<file path="src/rtl/global.vh">
// Project-wide data widths shared by the image pipeline blocks.
`ifndef GLOBAL_VH
`define GLOBAL_VH
`define PIXEL_SIZE 24
`define CHANNEL_SIZE 8
`endif

</file>
<file path="src/rtl/bmp_pkg.sv">
// Shared constants, state type and byte-extraction helper for the BMP stream writer.
package bmp_pkg;

   localparam int unsigned BMP_HEADER_BYTES = 32'd54;
   localparam int unsigned BMP_DIB_SIZE     = 32'd40;
   localparam int unsigned BMP_BPP          = 32'd24;
   localparam int unsigned BMP_PPM          = 32'd2835;

   typedef enum logic [2:0] {
      ST_IDLE   = 3'd0,
      ST_HEADER = 3'd1,
      ST_PIXEL  = 3'd2,
      ST_PAD    = 3'd3,
      ST_DONE   = 3'd4
   } bmp_state_e;

   // Little-endian byte 'sel' of a 32-bit header word.
   function automatic logic [7:0] le_byte(input logic [31:0] word, input logic [1:0] sel);
      return word[{sel, 3'd0} +: 8];
   endfunction

endpackage

</file>
<file path="src/rtl/bmp_header_rom.sv">
// Combinational lookup of the 54-byte BMP file header. Every field from offset 2
// onward is 4-byte aligned relative to offset 2, so the header is treated as 13 words.
`include "global.vh"
module bmp_header_rom
   import bmp_pkg::*;
#(
   parameter int DIM_W = 16
) (
   input  logic [5:0]                 idx_i,
   input  logic [DIM_W-1:0]           width_i,
   input  logic [DIM_W-1:0]           height_i,
   input  logic [31:0]                image_size_i,
   input  logic [31:0]                file_size_i,
   output logic [`CHANNEL_SIZE-1:0]   byte_o
);

   logic [5:0]  rel_s;
   logic [31:0] word_s;

   assign rel_s = idx_i - 6'd2;

   // Select the header word that holds the requested byte.
   always_comb begin
      word_s = 32'd0;
      case (rel_s[5:2])
         4'd0:    word_s = file_size_i;
         4'd1:    word_s = 32'd0;
         4'd2:    word_s = BMP_HEADER_BYTES;
         4'd3:    word_s = BMP_DIB_SIZE;
         4'd4:    word_s = 32'(width_i);
         4'd5:    word_s = 32'(height_i);
         4'd6:    word_s = {16'(BMP_BPP), 16'd1};
         4'd7:    word_s = 32'd0;
         4'd8:    word_s = image_size_i;
         4'd9:    word_s = BMP_PPM;
         4'd10:   word_s = BMP_PPM;
         default: word_s = 32'd0;
      endcase
   end

   // Signature bytes first, then the little-endian word fields.
   always_comb begin
      if (idx_i == 6'd0) begin
         byte_o = 8'h42;
      end else if (idx_i == 6'd1) begin
         byte_o = 8'h4D;
      end else begin
         byte_o = le_byte(word_s, rel_s[1:0]);
      end
   end

endmodule

</file>
<file path="src/rtl/bmp_stream_writer.sv">
// Streams a 24-bpp bottom-up BMP file (header, B/G/R pixel bytes, row padding)
// through a single registered output slot at up to one byte per cycle.
`include "global.vh"
module bmp_stream_writer
   import bmp_pkg::*;
#(
   parameter int DIM_W = 16
) (
   input  logic                      clk,
   input  logic                      reset_n,
   input  logic                      en,
   input  logic                      start,
   input  logic [DIM_W-1:0]          width,
   input  logic [DIM_W-1:0]          height,
   input  logic                      pix_valid,
   output logic                      pix_ready,
   input  logic [`PIXEL_SIZE-1:0]    pix_data,
   output logic                      out_valid,
   input  logic                      out_ready,
   output logic [`CHANNEL_SIZE-1:0]  out_data,
   output logic                      out_last,
   output logic                      busy,
   output logic                      done
);

   localparam logic [DIM_W-1:0] DIM_ZERO = {DIM_W{1'b0}};
   localparam logic [DIM_W-1:0] DIM_ONE  = {{(DIM_W-1){1'b0}}, 1'b1};
   localparam logic [5:0]       HDR_LAST = 6'(BMP_HEADER_BYTES - 32'd1);
   localparam int               BUF_W    = `PIXEL_SIZE - `CHANNEL_SIZE;

   bmp_state_e               state_q, state_d;
   logic [DIM_W-1:0]         width_q, width_d, height_q, height_d;
   logic [DIM_W-1:0]         col_q, col_d, row_q, row_d;
   logic [31:0]              image_size_q, image_size_d, file_size_q, file_size_d;
   logic                     empty_q, empty_d;
   logic [5:0]               hdr_idx_q, hdr_idx_d;
   logic [BUF_W-1:0]         pix_buf_q, pix_buf_d;
   logic [1:0]               pix_left_q, pix_left_d, pad_left_q, pad_left_d;
   logic                     out_valid_q, out_valid_d, out_last_q, out_last_d;
   logic [`CHANNEL_SIZE-1:0] out_data_q, out_data_d;
   logic                     busy_q, done_q;

   logic                     consume_s, slot_free_s, pix_ready_s, row_end_s, last_row_s;
   logic [31:0]              area_s;
   logic [`CHANNEL_SIZE-1:0] hdr_byte_s;

   assign consume_s   = en && out_valid_q && out_ready;
   assign slot_free_s = !out_valid_q || out_ready;
   assign row_end_s   = (col_q == width_q);
   assign last_row_s  = (row_q == height_q - DIM_ONE);
   assign area_s      = (32'(width) * 32'd3 + {30'd0, width[1:0]}) * 32'(height);

   bmp_header_rom #(.DIM_W(DIM_W)) u_hdr (
      .idx_i        (hdr_idx_q),
      .width_i      (width_q),
      .height_i     (height_q),
      .image_size_i (image_size_q),
      .file_size_i  (file_size_q),
      .byte_o       (hdr_byte_s)
   );

   // Next-state, counter and output-slot logic; nothing moves while en is low.
   always_comb begin
      state_d      = state_q;
      width_d      = width_q;
      height_d     = height_q;
      col_d        = col_q;
      row_d        = row_q;
      image_size_d = image_size_q;
      file_size_d  = file_size_q;
      empty_d      = empty_q;
      hdr_idx_d    = hdr_idx_q;
      pix_buf_d    = pix_buf_q;
      pix_left_d   = pix_left_q;
      pad_left_d   = pad_left_q;
      out_valid_d  = out_valid_q;
      out_last_d   = out_last_q;
      out_data_d   = out_data_q;
      pix_ready_s  = 1'b0;
      if (en) begin
         if (consume_s) begin
            out_valid_d = 1'b0;
            out_last_d  = 1'b0;
         end else begin
            out_valid_d = out_valid_q;
            out_last_d  = out_last_q;
         end
         if (out_last_q) begin
            // The final byte is parked in the slot; the frame ends once it is taken.
            if (consume_s) begin
               state_d = ST_DONE;
            end else begin
               state_d = state_q;
            end
         end else begin
            case (state_q)
               ST_IDLE: begin
                  if (start) begin
                     width_d      = width;
                     height_d     = height;
                     image_size_d = area_s;
                     file_size_d  = area_s + BMP_HEADER_BYTES;
                     empty_d      = (width == DIM_ZERO) || (height == DIM_ZERO);
                     hdr_idx_d    = 6'd0;
                     col_d        = DIM_ZERO;
                     row_d        = DIM_ZERO;
                     pix_left_d   = 2'd0;
                     pad_left_d   = 2'd0;
                     state_d      = ST_HEADER;
                  end else begin
                     state_d = ST_IDLE;
                  end
               end
               ST_HEADER: begin
                  if (slot_free_s) begin
                     out_data_d  = hdr_byte_s;
                     out_valid_d = 1'b1;
                     hdr_idx_d   = hdr_idx_q + 6'd1;
                     if (hdr_idx_q == HDR_LAST) begin
                        if (empty_q) begin
                           out_last_d = 1'b1;
                        end else begin
                           state_d = ST_PIXEL;
                        end
                     end else begin
                        state_d = ST_HEADER;
                     end
                  end else begin
                     state_d = ST_HEADER;
                  end
               end
               ST_PIXEL: begin
                  if (slot_free_s) begin
                     if (pix_left_q == 2'd0) begin
                        pix_ready_s = 1'b1;
                        if (pix_valid) begin
                           out_data_d  = pix_data[`CHANNEL_SIZE-1:0];
                           pix_buf_d   = pix_data[`PIXEL_SIZE-1:`CHANNEL_SIZE];
                           pix_left_d  = 2'd2;
                           out_valid_d = 1'b1;
                           col_d       = col_q + DIM_ONE;
                        end else begin
                           pix_left_d = 2'd0;
                        end
                     end else begin
                        out_data_d  = pix_buf_q[`CHANNEL_SIZE-1:0];
                        pix_buf_d   = {{`CHANNEL_SIZE{1'b0}}, pix_buf_q[BUF_W-1:`CHANNEL_SIZE]};
                        pix_left_d  = pix_left_q - 2'd1;
                        out_valid_d = 1'b1;
                        // Red byte of the row's final pixel: pad, next row, or end of file.
                        if ((pix_left_q == 2'd1) && row_end_s) begin
                           if (width_q[1:0] != 2'd0) begin
                              pad_left_d = width_q[1:0];
                              state_d    = ST_PAD;
                           end else begin
                              col_d = DIM_ZERO;
                              if (last_row_s) begin
                                 out_last_d = 1'b1;
                              end else begin
                                 row_d = row_q + DIM_ONE;
                              end
                           end
                        end else begin
                           state_d = ST_PIXEL;
                        end
                     end
                  end else begin
                     state_d = ST_PIXEL;
                  end
               end
               ST_PAD: begin
                  if (slot_free_s) begin
                     out_data_d  = {`CHANNEL_SIZE{1'b0}};
                     out_valid_d = 1'b1;
                     pad_left_d  = pad_left_q - 2'd1;
                     if (pad_left_q == 2'd1) begin
                        col_d = DIM_ZERO;
                        if (last_row_s) begin
                           out_last_d = 1'b1;
                        end else begin
                           row_d   = row_q + DIM_ONE;
                           state_d = ST_PIXEL;
                        end
                     end else begin
                        state_d = ST_PAD;
                     end
                  end else begin
                     state_d = ST_PAD;
                  end
               end
               ST_DONE: state_d = ST_IDLE;
               default: state_d = ST_IDLE;
            endcase
         end
      end else begin
         state_d = state_q;
      end
   end

   // State and datapath registers with synchronous active-low reset.
   always_ff @(posedge clk) begin
      if (!reset_n) begin
         state_q      <= ST_IDLE;
         width_q      <= DIM_ZERO;
         height_q     <= DIM_ZERO;
         col_q        <= DIM_ZERO;
         row_q        <= DIM_ZERO;
         image_size_q <= 32'd0;
         file_size_q  <= 32'd0;
         empty_q      <= 1'b0;
         hdr_idx_q    <= 6'd0;
         pix_buf_q    <= {BUF_W{1'b0}};
         pix_left_q   <= 2'd0;
         pad_left_q   <= 2'd0;
         out_valid_q  <= 1'b0;
         out_last_q   <= 1'b0;
         out_data_q   <= {`CHANNEL_SIZE{1'b0}};
         busy_q       <= 1'b0;
         done_q       <= 1'b0;
      end else begin
         state_q      <= state_d;
         width_q      <= width_d;
         height_q     <= height_d;
         col_q        <= col_d;
         row_q        <= row_d;
         image_size_q <= image_size_d;
         file_size_q  <= file_size_d;
         empty_q      <= empty_d;
         hdr_idx_q    <= hdr_idx_d;
         pix_buf_q    <= pix_buf_d;
         pix_left_q   <= pix_left_d;
         pad_left_q   <= pad_left_d;
         out_valid_q  <= out_valid_d;
         out_last_q   <= out_last_d;
         out_data_q   <= out_data_d;
         busy_q       <= (state_d != ST_IDLE);
         done_q       <= (state_d == ST_DONE);
      end
   end

   assign pix_ready = pix_ready_s && reset_n;
   assign out_valid = out_valid_q;
   assign out_data  = out_data_q;
   assign out_last  = out_last_q;
   assign busy      = busy_q;
   assign done      = done_q;

endmodule

</file>
<file path="config.mk">
export PLATFORM = asap7
export DESIGN_NAME = bmp_stream_writer
export DESIGN_NICKNAME = d
export VERILOG_FILES = /design/src/rtl/bmp_pkg.sv /design/src/rtl/bmp_header_rom.sv /design/src/rtl/bmp_stream_writer.sv
export VERILOG_INCLUDE_DIRS = /design/src /design/src/rtl
export SDC_FILE = /design/constraint.sdc
export NUM_CORES = 1
export LEC_CHECK = 0
export ABC_AREA = 0
export BUFFER_PORTS_ARGS = -buffer_cell BUFx2_ASAP7_75t_R
export CORE_MARGIN = 1.5
export CORE_UTILIZATION = 23
export CORNER = TC
export CTS_BUF_LIST = BUFx16f_ASAP7_75t_R
export DETAILED_ROUTE_END_ITERATION = 12
export PLACE_DENSITY = 0.5
export SLEW_MARGIN = 20
export SYNTH_ARGS = -nofsm -noshare
export SYNTH_HDL_FRONTEND = slang
export SYNTH_SLANG_ARGS = --single-unit
</file>
<file path="constraint.sdc">
# times in ps, capacitances in fF
create_clock -name clk -period 1540 [get_ports clk]
set_clock_uncertainty 15 [all_clocks]
set_input_delay 231 -clock clk [delete_from_list [all_inputs] [get_ports clk]]
set_output_delay 231 -clock clk [all_outputs]
set_load 2 [all_outputs]
</file>
Word-level counts from Yosys, hierarchy flattened
Index checks and enable logic that the tools add are counted.
{"block": "op_classes", "n_addsub": 9, "mul": 2, "eq_ne": 31, "shifts": 1, "n_mux": 82, "bitwise_logic": 1, "n_reduce_logical": 29}
{"op": "2-to-1 mux 16 bit", "count": 17}
{"op": "case mux 32 bit (8 select lines)", "count": 1}
{"op": "case mux 16 bit (3 select lines)", "count": 2}
{"op": "2-to-1 mux 8 bit", "count": 7}
{"op": "2-to-1 mux 3 bit", "count": 13}
{"op": "adder 16 x 1 -> 16 bit (second input constant)", "count": 2}
{"op": "adder 32 x 6 -> 32 bit (second input constant)", "count": 1}
{"op": "equality test 16 bit", "count": 2}
{"op": "zero test 16 bit", "count": 2}
{"op": "multiplier 19 x 16 -> 32 bit", "count": 1}
{"op": "indexed part select 32 x 6 -> 8 bit", "count": 1}
{"op": "2-to-1 mux 1 bit", "count": 24}
{"op": "case mux 8 bit (3 select lines)", "count": 1}
{"op": "inequality test 2 bit (second input constant)", "count": 10}
{"op": "AND reduction 10 bit", "count": 2}
{"op": "adder 18 x 2 -> 19 bit", "count": 1}
{"op": "multiplier 16 x 2 -> 18 bit (second input constant)", "count": 1}
{"op": "2-to-1 mux 2 bit", "count": 9}
{"op": "subtractor 16 x 1 -> 16 bit (second input constant)", "count": 1}
{"op": "AND reduction 5 bit", "count": 3}
{"op": "equality test 4 x 3 -> 1 bit (second input constant)", "count": 3}
{"op": "equality test 4 bit (second input constant)", "count": 3}
{"op": "2-to-1 mux 6 bit", "count": 2}
{"op": "case mux 3 bit (4 select lines)", "count": 1}
{"op": "other kinds (30)", "count": 45}
{"block": "totals", "ff_bits": 170, "inputBits": 62, "output_inout_bits": 13, "wordCells": 172}

Depth between registers and ports, before layout
Gate-level depths: netlist (run 1).
{"block": "depth", "depth_word": 10, "depth_mapped": 37, "depth_no_buf": 36}

Modules after synthesis
A second synthesis (run 1) with hierarchy kept.
{"block": "unflattened", "hier_cells": 2450, "hier_area_um2": 281.729}
{"mod": "bmp_stream_writer", "n_inst": 1, "cells_per_inst": 2307, "area_each_um2": 266.275, "seq_area_each_um2": 48.697}
{"mod": "bmp_header_rom", "n_inst": 1, "cells_per_inst": 143, "area_each_um2": 15.455, "seq_area_each_um2": 0.000}

Worst setup path after synthesis (run 1)
Ideal clock, no wire load.
{"block": "synth_path", "path_type": "input -> register", "from": "input width[1]", "to": "register file_size_q[31]", "setup_ps": 17.5, "arrival_time_ps": 1458.5, "required_ps": 1507.5, "path_slack_ps": 49.0, "path_stages": 37, "n_path_buf": 2, "cell_sequence": "BUFx2 AND2x2 OA211x2 OR5x1 AOI21x1 NAND2x1 AO21x1 AO21x1 AO22x1 AO21x1 XNOR2x2 BUFx2 NAND2x1 FAx1 FAx1 INVx1 FAx1 INVx1 FAx1 INVx1 FAx1 INVx1 FAx1 XNOR2x2 AO21x1 OR4x1 OA21x2 OA22x2 OA21x2 OA22x2 OA22x2 XNOR2x2 AND5x1 AND3x1 AND3x1 AND4x1 OR3x1"}
{"block": "synth_between", "elab_chain_cells": 4}
{"element": "start: declaration", "line_no": "bmp_stream_writer.sv:13", "text": "input logic [DIM_W-1:0] width,"}
{"element": "multiplier 16 x 2 -> 18 bit", "line_no": "bmp_stream_writer.sv:51", "text": "assign area_s = (32'(width) * 32'd3 + {30'd0, width[1:0]}) * 32'(height);"}
{"element": "adder 18 x 2 -> 19 bit (*)", "line_no": "bmp_stream_writer.sv:51"}
{"element": "multiplier 19 x 16 -> 32 bit (*)", "line_no": "bmp_stream_writer.sv:51"}
{"element": "adder 32 x 6 -> 32 bit (*)", "line_no": "bmp_stream_writer.sv:102", "text": "file_size_d = area_s + BMP_HEADER_BYTES;"}
{"element": "end signal: assignment", "line_no": "bmp_stream_writer.sv:227", "text": "file_size_q <= file_size_d;"}
{"element": "end: declaration", "line_no": "bmp_stream_writer.sv:34", "text": "logic [31:0] image_size_q, image_size_d, file_size_q, file_size_d;"}
Mark *: on every way between the ends. The rest lies on a longest branch, timed or not.
A chain may end at the register's enable or synchronous reset.

Worst setup path in the final report (run 1)
Same ends and word-level chain as after synthesis.

==> qor.yml, run 1 <==
critical_path:
  crit_path_end_kind: "flip-flop"
  crit_path_max_incr_delay_ps: 76
  cp.required_ps: 1574
  worstSetupPathType: "in -> reg"
  path_buf_inv: 5
  path_max_fanout: 11
  cp-startpoint: "width[1]"
  cp_slowest_cell: "FAx1"
  start_kind: "input port"
  timing.rr.start: "height_q[2]"
  arrival_ps: 1519
  cp_common_cell: "FAx1"
  cpLargestDelayFamily: "simple AND/OR/NAND/NOR gates"
route:
  num_vias: 19500
  wl_m3_mm: 3.19
  drcViolationCount: 0
  wl_m4_um: 488
  first_pass_iters: 4
  vias_per_cell: 7.44
  drt-total-wl_mm: 6.73
  antenna_left: 0
  post_drt_wl_per_cell_um: 2.58
  m2Wirelength_mm: 2.97
  drt_iter0_markers: 418
sta:
  fin_crit_sh_pct: 96.4
  grt_setup_unrepaired: "false"
  setup_viol: 0
  min_period_ps: 1485
  finalHoldViolations: 0
  max_slew_margin_pct: 24.3
  fin_hold_ws_ps: 39.8
  tightest_slew_ps: 242
  slew_violations: 0
  max_freq_mhz: 674
finish:
  drive_above_1_share_pct: 39.0
  fin_util_pct: 24.5
  fin_nets: 2529
  fill_cells: 5272
  n_antenna_cell: 0
  final_common_cell: "INVx1"
  syn_to_final_growth_pct: 5.55
  final_cell_mix: "331 x INVx1, 247 x AND2x2, 225 x NAND2x1, 184 x FAx1, 167 x DFFHQNx1"
clock_network:
  clock_path_buffers: 2
  clock_latency_ps: 67
  cts_made_buffers: 17
  cts_setup_buffers: 0
  clkTransAtPathRegs_ps: 13
  cts_resized: 0
  cts_tree: "built"
  htreeDepth: 4
  cts-root-buf: "BUFx16f"
  cts_sinks: 167
  hold_buffers: 0
min_path:
  min_path_type: "reg -> reg"
  worstHoldStart: "file_size_q[1]"
place:
  hpwlAfterDp_mm: 5.12
  portBuffers: 74
  gp_congestion: 0.548
synthesis:
  syn-cell-area_um2: 275
  yosysTopAreaCell: "DFFHQNx1"
  netlist.area_leader.share_pct: 17.7
  ys_warn_count: 1
  synth.distinct_cells: 38
  synth_nets: 2552
  synthCells: 2306
  synth_seq_cells: 167
  avgSynthCellArea_um2: 0.119
  yosys-top-cells-area: "DFFHQNx1 18%, FAx1 14%, XNOR2x2 8.9%, AND2x2 7.9%, NAND2x1 7.2%"
  seq_area_frac_synth_pct: 17.7
  ys_async_sr_fraction_pct: 0
  synth-main-ff-cell: "DFFHQNx1"
grt:
  grt_pass1_vias: 17500
  overflow: 0
  gr-usage-all-layers_pct: 5.74
  grt_pass1_wl_mm: 10.1
  grt_max_degree: 91
floorplan:
  die_x_um: 37.6
  initial_core_util_pct: 23.2
  coreArea_mm2: 0.00118
  io_pins: 75
  rows: 127
  die_h_um: 37.6
  die_area_mm2: 0.00141
outcome:
  status: "completed"
run:
  drv_cap: 0
metal layers:
layer	up-vias	GRT usage, %	part of all wire [%]
M1	7104	-	-
M2	11500	14.8	44
M3	847	11.0	47
M4	52	1.24	7.2
M5	0	0.786	1.2
M6	0	0	0
M7	-	0	0
flip-flops by register name, summed over array words and instances, names as in the netlist:
name and cells:
file_size_q 31, pix_left_q 2, hdr_idx_q 6, empty_q 1, pix_buf_q 16, out_data 8
width_q 16, out_last 1, out_valid 1, image_size_q 30, row_q 16, busy 1
height_q 16, done 1, col_q 16, pad_left_q 2, state_q 3
worst paths after layout:
kind	to	slack, ps	cells after the start
max	file_size_q[31]	55	36
max reg2reg	row_q[15]	849	14
min reg2reg	file_size_q[1]	40	1
min	file_size_q[1]	40	1
per-stage QoR:
stage,area (um^2),TNS (ps),cells,worst slack [ps]
floorplan,275,0,2306,49.0
global placement,281,-15.3,2582,-15.3
detailed placement,281,-20.8,2582,-20.8
CTS,290,0,2614,53.3
global route,290,0,2614,8.08
finish,290,0,2614,55.5
cells by family after synthesis:
family          count (synthesis)  share of synthesized area [%]
buf+inv                       470                           8.96
simple gates                  813                           27.0
compound gates                422                           18.3
flops                         167                           17.7
fa+ha+maj                     209                           14.9
xor+xnor                      225                           13.1
layout make-up:
type / instances / area, um^2 / area share [%]
inverter: 331 / 14.5 / 4.99
multi-input combinational: 1669 / 201 / 69.5
sequential: 167 / 48.7 / 16.8
clock buffer: 20 / 6.42 / 2.21
timing repair buffer: 97 / 7.48 / 2.58
clock inverter: 12 / 2.22 / 0.764
tap: 318 / 9.27 / 3.20
synthesized netlist by cell type (12+ instances only):
library cell,n
AO21x1,76
AO221x1,12
INVx1,331
OA211x2,125
AND4x1,38
OR2x2,38
AND2x2,247
NOR2x1,68
OA222x2,14
MAJx2,25
OA21x2,59
AO32x1,12
NOR3x1,12
AOI211x1,13
XOR2x2,73
OAI21x1,39
OR4x1,16
AND3x1,107
OA22x2,19
XNOR2x2,152
BUFx2,139
NAND2x1,225
DFFHQNx1,167
OR3x1,37
AOI21x1,21
FAx1,184
Power of run 1 is not shown: default switching activity piles up to over one toggle a cycle in this logic, so the estimate is an artifact.
==> run 2: changes to the inputs <==
--- a/config.mk
+++ b/config.mk
@@ -17,4 +17,6 @@
 export SLEW_MARGIN = 20
 export SYNTH_ARGS = -nofsm -noshare
 export SYNTH_HDL_FRONTEND = slang
+export SYNTH_HIERARCHICAL = 1
+export SYNTH_MINIMUM_KEEP_SIZE = 0
 export SYNTH_SLANG_ARGS = --single-unit
==> run 2 against run 1 <==
Net effect: hold slack improved by 3.1 ps; first-iteration DRC count increased by 20%; maximum frequency increased by 1.0%; critical path depth decreased by 2; global-route usage increased by 0.079 points; synthesized area increased by 2.6%; final cell count increased by 5.3%; synthesized cell count increased by 6.2%; final area increased by 1.9%; non-clock buffer count decreased by 7; die area increased by 2.4%; critical path type unchanged.
==> qor.yml, run 2 <==
finish:
  largest_reg_flops: 31
  final_cell_mix: "439 x INVx1, 262 x AND2x2, 183 x FAx1, 172 x NAND2x1, 167 x DFFHQNx1"
  fill_cells: 5389
  largestRegisters: "file_size_q (31), image_size_q (30)"
  drive_above_1_share_pct: 36.4
  final_common_cell: "INVx1"
  n_antenna_cell: 0
  fin_util_pct: 24.3
  syn_to_final_growth_pct: 4.89
  regArea_um2: 48.7
  multi_input_area_um2: 202
  final_cell_area_um2: 296
  top_register: "file_size_q"
  fin_nets: 2663
sta:
  max_slew_margin_pct: 30.9
  grt_setup_unrepaired: "false"
  min_period_ps: 1469
  slew_violations: 0
  postLayoutSetupSlackWorst_ps: 70.5
  tightest_slew_ps: 221
  max_freq_mhz: 681
  setup_viol: 0
  fin_tns_setup_ps: 0
  fin_crit_sh_pct: 95.4
  finalHoldViolations: 0
route:
  vias_per_cell: 7.32
  wl_m3_mm: 3.23
  drcViolationCount: 0
  post_drt_wl_per_cell_um: 2.54
  m2Wirelength_mm: 3.08
  antenna_left: 0
  drt-total-wl_mm: 7.00
  num_vias: 20200
  wl_m4_um: 565
  first_pass_iters: 6
  drt_iter0_markers: 501
clock_network:
  cts_sinks: 167
  cts-root-buf: "BUFx16f"
  hold_buffers: 0
  clock_path_buffers: 2
  clock_latency_ps: 69
  cts_resized: 0
  cts_made_buffers: 17
  cts_setup_buffers: 0
  clkTransAtPathRegs_ps: 14
  cts_tree: "built"
  htreeDepth: 4
place:
  gp_congestion: 0.569
  post-place-ws_ps: -2.91
  hpwlAfterDp_mm: 5.40
  placed_area_um2: 287
  portBuffers: 74
critical_path:
  worstSetupPathType: "in -> reg"
  r2r_slack_ps: 906
  crit_path_end_kind: "flip-flop"
  cp_slowest_cell: "FAx1"
  arrival_ps: 1501
  crit_path_max_incr_delay_ps: 77
  start_kind: "input port"
  path_max_fanout: 12
  cp_common_cell: "FAx1"
  cp.required_ps: 1571
grt:
  grt_max_degree: 86
  gr-usage-all-layers_pct: 5.82
  grt_pass1_wl_mm: 10.6
  overflow: 0
  grt_pass1_vias: 18200
synthesis:
  ys_warn_count: 33
  synth_compound_area_share_pct: 21.0
  synth_fa_ha_area_share_pct: 14.5
  yosys.cell_count.top_type: "INVx1"
  yosysTopAreaCell: "DFFHQNx1"
  synthTopCellsByCount: "439 x INVx1, 262 x AND2x2, 183 x FAx1"
  synthXorXnorAreaFrac_pct: 12.2
  yosys-top-cells-area: "DFFHQNx1 17%, FAx1 13%, XNOR2x2 8.5%, AND2x2 8.1%, INVx1 6.8%"
  synth_simple_gate_area_share_pct: 24.2
  netlist.area_leader.share_pct: 17.3
  synthCells: 2450
  synth_comb_area_leader: "simple AND/OR/NAND/NOR gates"
  synth-main-ff-cell: "DFFHQNx1"
  synth_seq_cells: 167
  syn-cell-area_um2: 282
  ys_async_sr_fraction_pct: 0
  synth.distinct_cells: 49
  seq_area_frac_synth_pct: 17.3
  avgSynthCellArea_um2: 0.115
outcome:
  status: "completed"
floorplan:
  die_area_mm2: 0.00144
  die_h_um: 38.0
  rows: 129
  initial_core_util_pct: 23.2
  coreArea_mm2: 0.00122
  io_pins: 75
  die_x_um: 38.0
min_path:
  min_path_type: "reg -> reg"
run:
  drv_cap: 0
==> run 2: layout make-up <==
type | count | area share (%)
timing repair buffer | 90 | 2.50
clock buffer | 19 | 2.06
tie | 3 | 0.0444
inverter | 449 | 6.70
multi-input combinational | 1690 | 68.5
clock inverter | 12 | 0.508
tap | 323 | 3.19
sequential | 167 | 16.5
==> run 2: worst paths after layout <==
check                               startpoint              end  cells after the start
worst min register to register  file_size_q[2]   file_size_q[2]                      1
worst max-delay path                  width[3]  file_size_q[30]                     34
worst max register to register   pix_left_q[0]        col_q[15]                     13
worst min-delay path            file_size_q[2]   file_size_q[2]                      1
==> run 2: worst max-delay path: cells and delay by family <==
family / cells / cell delay, ps
and+or+nand+nor: 12 / 376
xor gates and xnor gates: 4 / 167
adders and majority gates: 6 / 384
AOI/OAI and AO/OA: 8 / 231
buffers and inverters: 4 / 102
==> run 2: stage by stage <==
step / cells / hold slack [ps]
after global routing: 2753 / 44.9
final: 2753 / 43.0
after floorplan: 2452 / 41.4
after detailed placement: 2720 / 43.2
after global placement: 2720 / 43.5
after CTS: 2751 / 43.8
==> run 2: routing by layer <==
metal  part of all wire [%]  vias up  track usage, %
M7                        0        -               0
M6                        0        2               0
M5                      1.7        2           0.913
M4                      8.1       82            1.60
M3                       46      860            10.9
M2                       44    11700            15.0
M1                        -     7541               -
==> run 2: logic make-up after synthesis <==
logic type                 Yosys count
AOI/OAI and AO/OA                  512
xor gates and xnor gates           214
adders and majority gates          210
buffers and inverters              592
DFF                                167
other                                1
and+or+nand+nor                    754
Power of run 2 is left out for the same reason.
==> run 3: changes to the inputs <==
--- a/config.mk
+++ b/config.mk
@@ -13,7 +13,7 @@
 export CORNER = TC
 export CTS_BUF_LIST = BUFx16f_ASAP7_75t_R
 export DETAILED_ROUTE_END_ITERATION = 12
-export PLACE_DENSITY = 0.5
+export PLACE_DENSITY_LB_ADDON = 0.05
 export SLEW_MARGIN = 20
 export SYNTH_ARGS = -nofsm -noshare
 export SYNTH_HDL_FRONTEND = slang
==> run 3 against run 2 <==
Net effect: global-route usage grew 0.98 points; non-clock buffer count grew 12; final area grew 0.28%.
==> qor.yml, run 3 (synthesized netlist as in run 2, its figures left out) <==
sta:
  tightest_slew_ps: 242
  slew_violations: 0
  fin_crit_sh_pct: 95.0
  max_slew_margin_pct: 24.2
  max_freq_mhz: 684
  finalHoldViolations: 0
  fin_hold_ws_ps: 42.9
  setup_viol: 0
  fin_tns_setup_ps: 0
  min_period_ps: 1463
  grt_setup_unrepaired: "false"
grt:
  grt_pass1_vias: 18900
  gr-usage-all-layers_pct: 6.80
  grt_pass1_wl_mm: 12.0
  grt_max_degree: 76
  overflow: 0
place:
  placed_area_um2: 288
  portBuffers: 74
  hpwlAfterDp_mm: 6.37
  gp_congestion: 0.544
floorplan:
  coreArea_mm2: 0.00122
  io_pins: 75
  die_x_um: 38.0
  rows: 129
  initial_core_util_pct: 23.2
  die_h_um: 38.0
  die_area_mm2: 0.00144
min_path:
  min_path_type: "reg -> reg"
  min_path_cells: 1
route:
  vias_per_cell: 7.39
  wl_m4_um: 307
  drt-total-wl_mm: 8.21
  post_drt_wl_per_cell_um: 2.97
  first_pass_iters: 4
  num_vias: 20400
  drcViolationCount: 0
  routed.top_layer: "M5"
  antenna_left: 0
  wl_m3_mm: 3.98
  m2Wirelength_mm: 3.79
  drt_iter0_markers: 495
critical_path:
  arrival_ps: 1503
  crit_path_max_incr_delay_ps: 97
  ff2ff_path_depth: 13
  cp.required_ps: 1580
  start_kind: "input port"
  r2r_slack_ps: 914
  cp_slowest_cell: "FAx1"
  crit_path_end_kind: "flip-flop"
  path_max_fanout: 6
  worstSetupPathType: "in -> reg"
finish:
  final_cell_mix: "439 x INVx1, 262 x AND2x2, 183 x FAx1, 172 x NAND2x1, 167 x DFFHQNx1"
  n_antenna_cell: 0
  syn_to_final_growth_pct: 5.18
  final_cell_area_um2: 296
  fin_nets: 2675
  top_register: "file_size_q"
  final_common_cell: "INVx1"
  largestRegisters: "file_size_q (31), image_size_q (30)"
  drive_above_1_share_pct: 36.8
  largest_reg_flops: 31
clock_network:
  cts-root-buf: "BUFx16f"
  clock_latency_ps: 65
  htreeDepth: 4
  hold_buffers: 0
  cts_resized: 0
  cts_tree: "built"
  clkTransAtPathRegs_ps: 13
  cts_setup_buffers: 0
  clock_path_buffers: 2
  cts_made_buffers: 17
  cts_sinks: 167
run:
  drv_cap: 0
outcome:
  status: "completed"
run 3: layout make-up:
| class | count | area (um^2) |
|---|---|---|
| inverters | 449 | 19.8 |
| flip-flops and latches | 167 | 48.7 |
| clock buffers | 20 | 6.42 |
| fillers | 5628 | 921 |
| repair buffers | 102 | 8.15 |
| multi-input cells | 1690 | 202 |
| well taps | 323 | 9.42 |
| tie cells | 3 | 0.131 |
| clock inverters | 12 | 1.24 |
run 3: metrics by stage:
step                worst slack, ps  utilization [%]  instances
floorplan                      50.6                -       2452
CTS                            78.3             24.3       2765
global route                   18.6             24.4       2766
global placement               17.3             23.7       2733
finish                         77.0             24.4       2766
detailed placement             8.23             23.7       2733
run 3: worst paths after layout:
path | to | start
worst min-delay path | file_size_q[2] | file_size_q[2]
worst max register to register | col_q[15] | pix_left_q[0]
worst max-delay path | file_size_q[31] | width[3]
worst min register to register | file_size_q[2] | file_size_q[2]
run 3: worst max-delay path, delay by kind of cell:
family                     cells  cell delay, ps
AOI/OAI and AO/OA             15             470
xor gates and xnor gates       5             177
adders and majority gates      6             324
buffers and inverters          7             143
and+or+nand+nor                5             148
run 3: routing by layer:
layer	vias to the layer above	global-route usage, %
M5	0	1.02
M3	705	13.7
M7	-	0
M1	7563	-
M2	12100	17.2
M4	76	1.02
M6	0	0
Power of run 3 is left out for the same reason.
